--- src/rtl/alu_ctrl_pkg.sv ---
`default_nettype none
// ============================================================================
// Module      : alu_ctrl_pkg
// Description : Shared constants and types for the registered ALU control:
//               ALUOp encodings, instruction funct fields, ALU Funct codes,
//               FSM state encoding and the decode result record.
// Revision    : 1.0 - initial release
// ============================================================================
package alu_ctrl_pkg;

    // ALUOp encodings coming from the main decoder
    localparam logic [1:0] c_aluop_add   = 2'b00;
    localparam logic [1:0] c_aluop_sub   = 2'b01;
    localparam logic [1:0] c_aluop_rtype = 2'b10;
    localparam logic [1:0] c_aluop_ori   = 2'b11;

    // Instruction funct field values recognised for R-type
    localparam logic [5:0] c_fn_add = 6'b001011;
    localparam logic [5:0] c_fn_sub = 6'b001101;
    localparam logic [5:0] c_fn_or  = 6'b100101;
    localparam logic [5:0] c_fn_srl = 6'b000010;
    localparam logic [5:0] c_fn_mul = 6'b011001;

    // ALU operation codes driven on Funct
    localparam logic [5:0] c_funct_none = 6'b000000;
    localparam logic [5:0] c_funct_add  = 6'b001001;
    localparam logic [5:0] c_funct_sub  = 6'b001010;
    localparam logic [5:0] c_funct_or   = 6'b010010;
    localparam logic [5:0] c_funct_srl  = 6'b100010;
    localparam logic [5:0] c_funct_mul  = 6'b000101;

    // Control FSM state encoding
    typedef logic [0:0] state_t;
    localparam state_t c_st_idle     = 1'b0;
    localparam state_t c_st_mul_busy = 1'b1;

    // Result of decoding one request
    typedef struct packed {
        logic [5:0] funct;
        logic       illegal;
        logic       is_mul;
    } dec_t;

endpackage
`default_nettype wire

--- src/rtl/alu_ctrl_seq_mul_step_counter.sv ---
`default_nettype none
// ============================================================================
// Module      : mul_step_counter
// Description : Step index for the shift-add multiplier. Cleared by start,
//               advanced by enable, wraps to zero after the final step and
//               flags the final step combinationally.
// Revision    : 1.0 - initial release
// ============================================================================
module mul_step_counter #(
    parameter int MUL_CYCLES = 32,
    parameter int CNT_W      = $clog2(MUL_CYCLES)
) (
    input  logic             clk,
    input  logic             rst,
    input  logic             start,
    input  logic             enable,
    output logic [CNT_W-1:0] cnt,
    output logic             last
);

    localparam logic [CNT_W-1:0] c_cnt_max = CNT_W'(MUL_CYCLES - 1);

    logic [CNT_W-1:0] r_cnt;

    // Step index: clear on start, advance per step, wrap after the final step
    always_ff @(posedge clk or posedge rst) begin
        if (rst) begin
            r_cnt <= '0;
        end else if (start) begin
            r_cnt <= '0;
        end else if (enable) begin
            r_cnt <= (r_cnt == c_cnt_max) ? '0 : r_cnt + 1'b1;
        end
    end

    assign cnt  = r_cnt;
    assign last = enable && (r_cnt == c_cnt_max);

endmodule
`default_nettype wire

--- src/rtl/alu_ctrl_seq.sv ---
`default_nettype none
// ============================================================================
// Module      : alu_ctrl_seq
// Description : Registered ALU control. Decodes ALUOp/funct_ctrl into the ALU
//               Funct code behind a valid/ready output slot and sequences a
//               multi-cycle shift-add multiply, holding upstream off until
//               the MUL result code is issued.
// Revision    : 1.0 - initial release
// ============================================================================
module alu_ctrl_seq
    import alu_ctrl_pkg::*;
#(
    parameter int MUL_CYCLES = 32,
    parameter int CNT_W      = $clog2(MUL_CYCLES)
) (
    input  logic             clk,
    input  logic             rst,
    input  logic             in_valid,
    output logic             in_ready,
    input  logic [1:0]       ALUOp,
    input  logic [5:0]       funct_ctrl,
    output logic             out_valid,
    input  logic             out_ready,
    output logic [5:0]       Funct,
    output logic             illegal,
    output logic             mul_start,
    output logic             mul_step,
    output logic [CNT_W-1:0] mul_cnt,
    output logic             mul_last
);

    // Pure decode of one request; unknown R-type funct yields code 0 + illegal
    function automatic dec_t f_decode(input logic [1:0] op, input logic [5:0] fn);
        dec_t d;
        d.funct   = c_funct_none;
        d.illegal = 1'b0;
        d.is_mul  = 1'b0;
        case (op)
            c_aluop_add: d.funct = c_funct_add;
            c_aluop_sub: d.funct = c_funct_sub;
            c_aluop_ori: d.funct = c_funct_or;
            default: begin
                case (fn)
                    c_fn_add: d.funct = c_funct_add;
                    c_fn_sub: d.funct = c_funct_sub;
                    c_fn_or:  d.funct = c_funct_or;
                    c_fn_srl: d.funct = c_funct_srl;
                    c_fn_mul: begin
                        d.funct  = c_funct_mul;
                        d.is_mul = 1'b1;
                    end
                    default: d.illegal = 1'b1;
                endcase
            end
        endcase
        return d;
    endfunction

    state_t     r_state;
    logic       r_out_valid;
    logic [5:0] r_funct;
    logic       r_illegal;
    logic       r_mul_start;
    logic       r_mul_step;

    dec_t       w_dec;
    logic       w_in_ready;
    logic       w_accept;
    logic       w_mul_last;

    assign w_dec      = f_decode(ALUOp, funct_ctrl);
    assign w_in_ready = (r_state == c_st_idle) && (!r_out_valid || out_ready);
    assign w_accept   = in_valid && w_in_ready;

    // Output slot and IDLE/MUL_BUSY sequencing; a MUL spends one load cycle
    // (mul_start) then MUL_CYCLES step cycles before the result is issued
    always_ff @(posedge clk or posedge rst) begin
        if (rst) begin
            r_state     <= c_st_idle;
            r_out_valid <= 1'b0;
            r_funct     <= c_funct_none;
            r_illegal   <= 1'b0;
            r_mul_start <= 1'b0;
            r_mul_step  <= 1'b0;
        end else if (r_state == c_st_idle) begin
            if (w_accept) begin
                if (w_dec.is_mul) begin
                    // Any pending result retires this edge; slot stays empty
                    r_state     <= c_st_mul_busy;
                    r_mul_start <= 1'b1;
                    r_out_valid <= 1'b0;
                end else begin
                    r_out_valid <= 1'b1;
                    r_funct     <= w_dec.funct;
                    r_illegal   <= w_dec.illegal;
                end
            end else if (r_out_valid && out_ready) begin
                r_out_valid <= 1'b0;
            end
        end else begin
            if (r_mul_start) begin
                r_mul_start <= 1'b0;
                r_mul_step  <= 1'b1;
            end else if (w_mul_last) begin
                r_mul_step  <= 1'b0;
                r_state     <= c_st_idle;
                r_out_valid <= 1'b1;
                r_funct     <= c_funct_mul;
                r_illegal   <= 1'b0;
            end
        end
    end

    mul_step_counter #(
        .MUL_CYCLES (MUL_CYCLES),
        .CNT_W      (CNT_W)
    ) u_mul_step_counter (
        .clk    (clk),
        .rst    (rst),
        .start  (r_mul_start),
        .enable (r_mul_step),
        .cnt    (mul_cnt),
        .last   (w_mul_last)
    );

    assign in_ready  = w_in_ready;
    assign out_valid = r_out_valid;
    assign Funct     = r_funct;
    assign illegal   = r_illegal;
    assign mul_start = r_mul_start;
    assign mul_step  = r_mul_step;
    assign mul_last  = w_mul_last;

endmodule
`default_nettype wire

--- config.mk ---
export PLATFORM = ihp-sg13g2
export DESIGN_NAME = alu_ctrl_seq
export DESIGN_NICKNAME = d
export VERILOG_FILES = /design/src/rtl/alu_ctrl_pkg.sv /design/src/rtl/alu_ctrl_seq_mul_step_counter.sv /design/src/rtl/alu_ctrl_seq.sv
export SDC_FILE = /design/constraint.sdc
export NUM_CORES = 1
export LEC_CHECK = 0
export BUFFER_PORTS_ARGS = -buffer_cell sg13g2_buf_2
export CAP_MARGIN = 30
export CELL_PAD_IN_SITES_DETAIL_PLACEMENT = 1
export CELL_PAD_IN_SITES_GLOBAL_PLACEMENT = 1
export CORE_MARGIN = 24
export CORE_UTILIZATION = 40
export DETAILED_ROUTE_END_ITERATION = 12
export HOLD_SLACK_MARGIN = 0.1
export PLACE_DENSITY_LB_ADDON = 0.1
export SLEW_MARGIN = 25
export SYNTH_ARGS = -nofsm -noshare
export SYNTH_HDL_FRONTEND = slang
export SYNTH_SLANG_ARGS = --single-unit
--- constraint.sdc ---
create_clock -name clk -period 2.4 [get_ports clk]
set_input_delay 0.36 -clock clk [delete_from_list [all_inputs] [get_ports clk]]
set_output_delay 0.36 -clock clk [all_outputs]
set_load 0.01 [all_outputs]
==> results of run 1 <==
state kept, by name, summed over array words and instances (netlist names):
signal                  count
illegal                     1
Funct                       6
u_mul_step_counter.cnt      5
out_valid                   1
r_state                     1
mul_start                   1
mul_step                    1
through the flow:
stage / cell area (sq um) / power, W / utilization, %
floorplan: 1727 / 0.0004737 / -
global placement: 1920 / 0.0005168 / 48.62
detailed placement: 1920 / 0.0005189 / 48.62
CTS: 1965 / 0.0006196 / 49.77
global route: 1965 / 0.0006436 / 49.77
finish: 1965 / 0.0006137 / 49.77
cell usage after synthesis (2+ instances only):
master,number,share of area [%]
inv_1,5,1.6
o21ai_1,7,3.7
dfrbpq_1,16,45
mux2_1,5,5.3
or4_1,2,1.7
nor4_1,4,2.5
xor2_1,5,4.2
nand2b_1,2,1.1
nand2_1,10,4.2
nor2b_1,3,1.6
buf_16,2,5.3
nor3_1,2,1.1
nand2b_2,2,1.7
and2_1,2,1.1
a21oi_1,2,1.1
nand4_1,4,2.5
xnor2_1,3,2.5
nor2_1,11,4.6
nand3_1,3,1.6
a22oi_1,3,1.9
routing by layer:
layer   track usage, %  up-vias  wire length [microns]
Metal1               -      431                      -
Metal2           10.60      392                   1943
Metal3           6.974        6                   1685
Metal4          0.2612        0                     63
Metal5               0        -                      0
critical path: cells and delay by family, from the launching register on:
| kind | cells | cell delay (ns) |
|---|---|---|
| flip-flops | 1 | 0.24 |
| AO/OA/AOI/OAI | 1 | 0.24 |
| multiplexers | 1 | 0.22 |
| AND/OR/NAND/NOR | 2 | 0.60 |
area by class of cell:
type                            count  area, sq um
Multi-Input combinational cell     76        814.7
Sequential cell                    16        783.8
Clock buffer                        5        45.36
Inverter                            6        38.10
Timing Repair Buffer               32        283.0
Fill cell                         292         1983
cell families after synthesis:
| family | share of synthesized area (%) |
|---|---|
| AOI/OAI and AO/OA | 6.612 |
| xor gates and xnor gates | 6.723 |
| DFF | 45.38 |
| buffers and inverters | 7.458 |
| and+or+nand+nor | 28.57 |
| muxes | 5.252 |
where the power goes:
part / total, W / switching, W / internal (W)
clock: 0.000101 / 0.0000600 / 0.0000412
sequential: 0.000406 / 0.0000112 / 0.000395
combinational: 0.000106 / 0.0000526 / 0.0000536
total: 0.000614 / 0.000124 / 0.000490
worst paths after layout:
| check | start | end | slack, ns | cells past startpoint |
|---|---|---|---|---|
| max reg2reg | mul_step | Funct[0] | 0.99 | 4 |
| max in group asynchronous | rst | mul_step | 1.65 | 3 |
| min in group asynchronous | rst | u_mul_step_counter.cnt[2] | 0.45 | 2 |
| min | Funct[1] | Funct[1] | 0.31 | 2 |
| min reg2reg | Funct[1] | Funct[1] | 0.31 | 2 |
| max | mul_step | Funct[0] | 0.99 | 4 |
==> flow_summary.yaml, run 1 <==
finish:
  instances_no_fill: 135
  final_cell_mix: "buf_2 (33), dfrbpq_1 (16), nor2_1 (11)"
  antenna_cells: 0
  nets: 149
  synthToLayoutAreaGrowth_pct: 13.76
  layout_commonest_cell: "buf_2"
  layout-drive-gt1-share_pct: 29.63
clock_tree:
  h-tree-depth: 2
  cts_resized: 0
  cts.sinks: 16
  root_buffer: "buf_2"
  cts_buffers: 5
  worst_setup_hold_path_clk_slew_ns: 0.05
  cts_buffer_depth: 2
  clock_latency_ns: 0.19
  cts_setup_buffers: 0
  tritoncts: "done"
  ctsHoldBuffers: 0
critical_path:
  cp_max_fo: 6
  endpoint_kind: "register"
  start_kind: "register"
  worstPathRequired_ns: 2.48
  slowest_delay_ns: 0.35
  slowest_stage: "nand4_1"
  crit_arrival_ns: 1.49
  worst-setup-path-type: "register to register"
  path_cells: "and4_2, nand4_1, o21ai_1, mux2_1"
yosys:
  yosysSeqAreaShare_pct: 45.38
  synthCells: 100
  ys_ff_latch: 16
  ys_dominant_reg_cell: "dfrbpq_1"
  syn_area_per_cell_sq_um: 17.27
  syn-cell-area_sq_um: 1727
  yosys_warnings: 1
  ys_types: 27
  syn-num-nets: 112
detailed_routing:
  wire_per_inst_microns: 27.36
  drt_iter0_markers: 96
  wl_microns: 3693
  via_per_inst: 6.141
  firstDrtPassIters: 4
  vias: 829
  ant_nets: 0
  drc: 0
timing:
  skew_ns: 0.006069
  fin_crit_sh_pct: 58.78
  setup_slack_ns: 0.9892
  rsz0062_at_grt: "no"
  min_period_ns: 1.411
  drv_fanout: 0
  whs_ns: 0.3108
  finalMaxSlewViolations: 0
  fmax_ghz: 0.7088
  hold_violations: 0
  setup_viol: 0
  tightestPinTransition_ns: 0.3713
  setup_tns_ns: 0
  maxSlewHeadroom_pct: 85.19
pwr:
  p_leak_nw: 118.0
  vdd_drop_max_v: 0.001556
  p_per_area_nw_per_um2: 312.3
global_routing:
  grt_pass1_wl_microns: 5961
  grt_start_max_net_pins: 9
  grt_pass1_vias: 959
  grt-ovfl-total: 0
  grt_use_total_pct: 4.344
  antenna_found_initial: 0
floorplan:
  dieArea_sq_um: 12930
  die_w_microns: 113.7
  start_util_pct: 43.75
  coreArea_sq_um: 3948
  n_tap_cell: 0
  fp.dieH_microns: 113.7
  io_pins: 29
  rows: 16
placement:
  hpwl_microns: 3008
  io_buffers: 28
  pre_cts_slack_ns: 0.9542
  dp_cells: 130
  globalplace.congestion: 0.4681
job:
  max-cap-violations: 0
status:
  outcome: "finished clean"
worst_hold_path:
  hp-class: "register to register"
(Power assumes the default switching activity.)
==> run 2: changes to the inputs <==
clock period = 1.45 ns   (was 2.4 ns; I/O delays follow)
==> run 2 against run 1 <==
  * Clock-buffer cell count unchanged
  * Critical path depth unchanged
  * Non-clock buffer count up 2
  * Via count down 0.48%
  * Wire length up 3.3%
  * Hold slack worse by 0.0096 ns
  * Critical endpoint is now mul_last
  * Largest power group unchanged
==> flow_summary.yaml, run 2 (synthesis gave the netlist of run 1 again) <==
status:
  outcome: "finished clean"
finish:
  layout_commonest_cell: "buf_2"
  synthToLayoutAreaGrowth_pct: 14.60
  multiInputGateArea_sq_um: 814.7
  layout-drive-gt1-share_pct: 29.20
  regArea_sq_um: 783.8
  largest_register_ffs: 6
  final_cell_mix: "buf_2 (33), dfrbpq_1 (16), nor2_1 (11)"
  antenna_cells: 0
  nets: 151
  filler_cell_count: 287
critical_path:
  worst-setup-path-type: "register to primary output"
  crit_arrival_ns: 0.92
  worstPathRequired_ns: 1.23
  cp_max_fo: 6
  endpoint_kind: "primary output"
  start_kind: "register"
floorplan:
  io_pins: 29
  coreArea_sq_um: 3948
  fp.dieH_microns: 113.7
  die_w_microns: 113.7
  dieArea_sq_um: 12930
  n_tap_cell: 0
  rows: 16
  start_util_pct: 43.75
pwr:
  total_power_w: 0.001016
  p_per_area_nw_per_um2: 513.0
  p_leak_nw: 117.9
  vdd_drop_max_v: 0.003992
detailed_routing:
  routed-wl-metal3_microns: 1822
  vias: 825
  firstDrtPassIters: 4
  drc: 0
  wl_metal4_microns: 50
  wire_per_inst_microns: 27.85
  wl_metal2_microns: 1942
  wl_microns: 3815
  via_per_inst: 6.022
  ant_nets: 0
  drt_iter0_markers: 41
clock_tree:
  cts_buffers: 5
  tritoncts: "done"
  h-tree-depth: 2
  ctsHoldBuffers: 0
  cts_buffer_depth: 2
  clock_latency_ns: 0.18
  cts.sinks: 16
  cts_setup_buffers: 0
  root_buffer: "buf_2"
  cts_resized: 0
  worst_setup_hold_path_clk_slew_ns: 0.05
timing:
  maxSlewHeadroom_pct: 90.37
  setup_viol: 0
  fmax_ghz: 0.8800
  drv_fanout: 0
  setup_tns_ns: 0
  hold_violations: 0
  tightestPinTransition_ns: 0.2414
  skew_ns: 0.003945
  fin_crit_sh_pct: 78.37
  min_period_ns: 1.136
  finalMaxSlewViolations: 0
  rsz0062_at_grt: "no"
global_routing:
  grtUsagemetal4_pct: 0
  top_usage_layer: "Metal2"
  metal2_usage_pct: 10.00
  grt_pass1_vias: 955
  grt_use_total_pct: 4.327
  grt_start_max_net_pins: 9
  antenna_found_initial: 0
  use_metal3_pct: 7.572
  grt-ovfl-total: 0
  grt_pass1_wl_microns: 5896
job:
  max-cap-violations: 0
placement:
  hpwl_microns: 3167
  globalplace.congestion: 0.4704
  io_buffers: 28
worst_hold_path:
  hp-class: "primary input to register"
run 2: cell count changes in the layout (fill, tap and decap cells not counted), sizes merged:
cell | previous run | this run
buf | 37 | 39
run 2: path summary, 6_finish.rpt:
kind | startpoint | to | slack (ns) | depth (start not counted)
min | ALUOp[1] | Funct[3] | 0.30 | 3
min reg2reg | mul_start | mul_start | 0.31 | 2
max | mul_step | mul_last | 0.31 | 4
min in group asynchronous | rst | Funct[0] | 0.34 | 2
max in group asynchronous | rst | u_mul_step_counter.cnt[3] | 0.81 | 3
max reg2reg | mul_step | Funct[5] | 0.33 | 4
run 2: through the flow:
stage	instances	util [%]	area, sq um	hold slack (ns)	setup WS [ns]
floorplan	100	-	1727	0.2966	0.2927
global placement	132	48.99	1934	0.2860	0.3109
detailed placement	132	48.99	1934	0.2963	0.2845
CTS	137	50.14	1980	0.2953	0.3027
global route	137	50.14	1980	0.3076	0.2063
finish	137	50.14	1980	0.3013	0.3136
run 2: critical path, stage by stage, from the launching register on:
cell	delay, ns
dfrbpq_1	0.24
and4_2	0.25
nand3_1	0.12
inv_1	0.05
buf_2	0.08
run 2: area by class of cell:
cell class,count,share of cell area (%)
multi-input cells,76,41.15
flip-flops and latches,16,39.60
repair buffers,34,15.03
clock buffers,5,2.291
inverters,6,1.925
run 2: power breakdown:
group / internal, W / switching (W)
Combinational: 0.0000898 / 0.0000878
Clock: 0.0000681 / 0.0000932
Sequential: 0.000654 / 0.0000223
run 2: routing by layer:
metal | part of all wire [%] | vias up
Metal4 | 1.3 | 0
Metal2 | 51 | 379
Metal3 | 48 | 10
Metal1 | - | 436
Metal5 | 0 | -
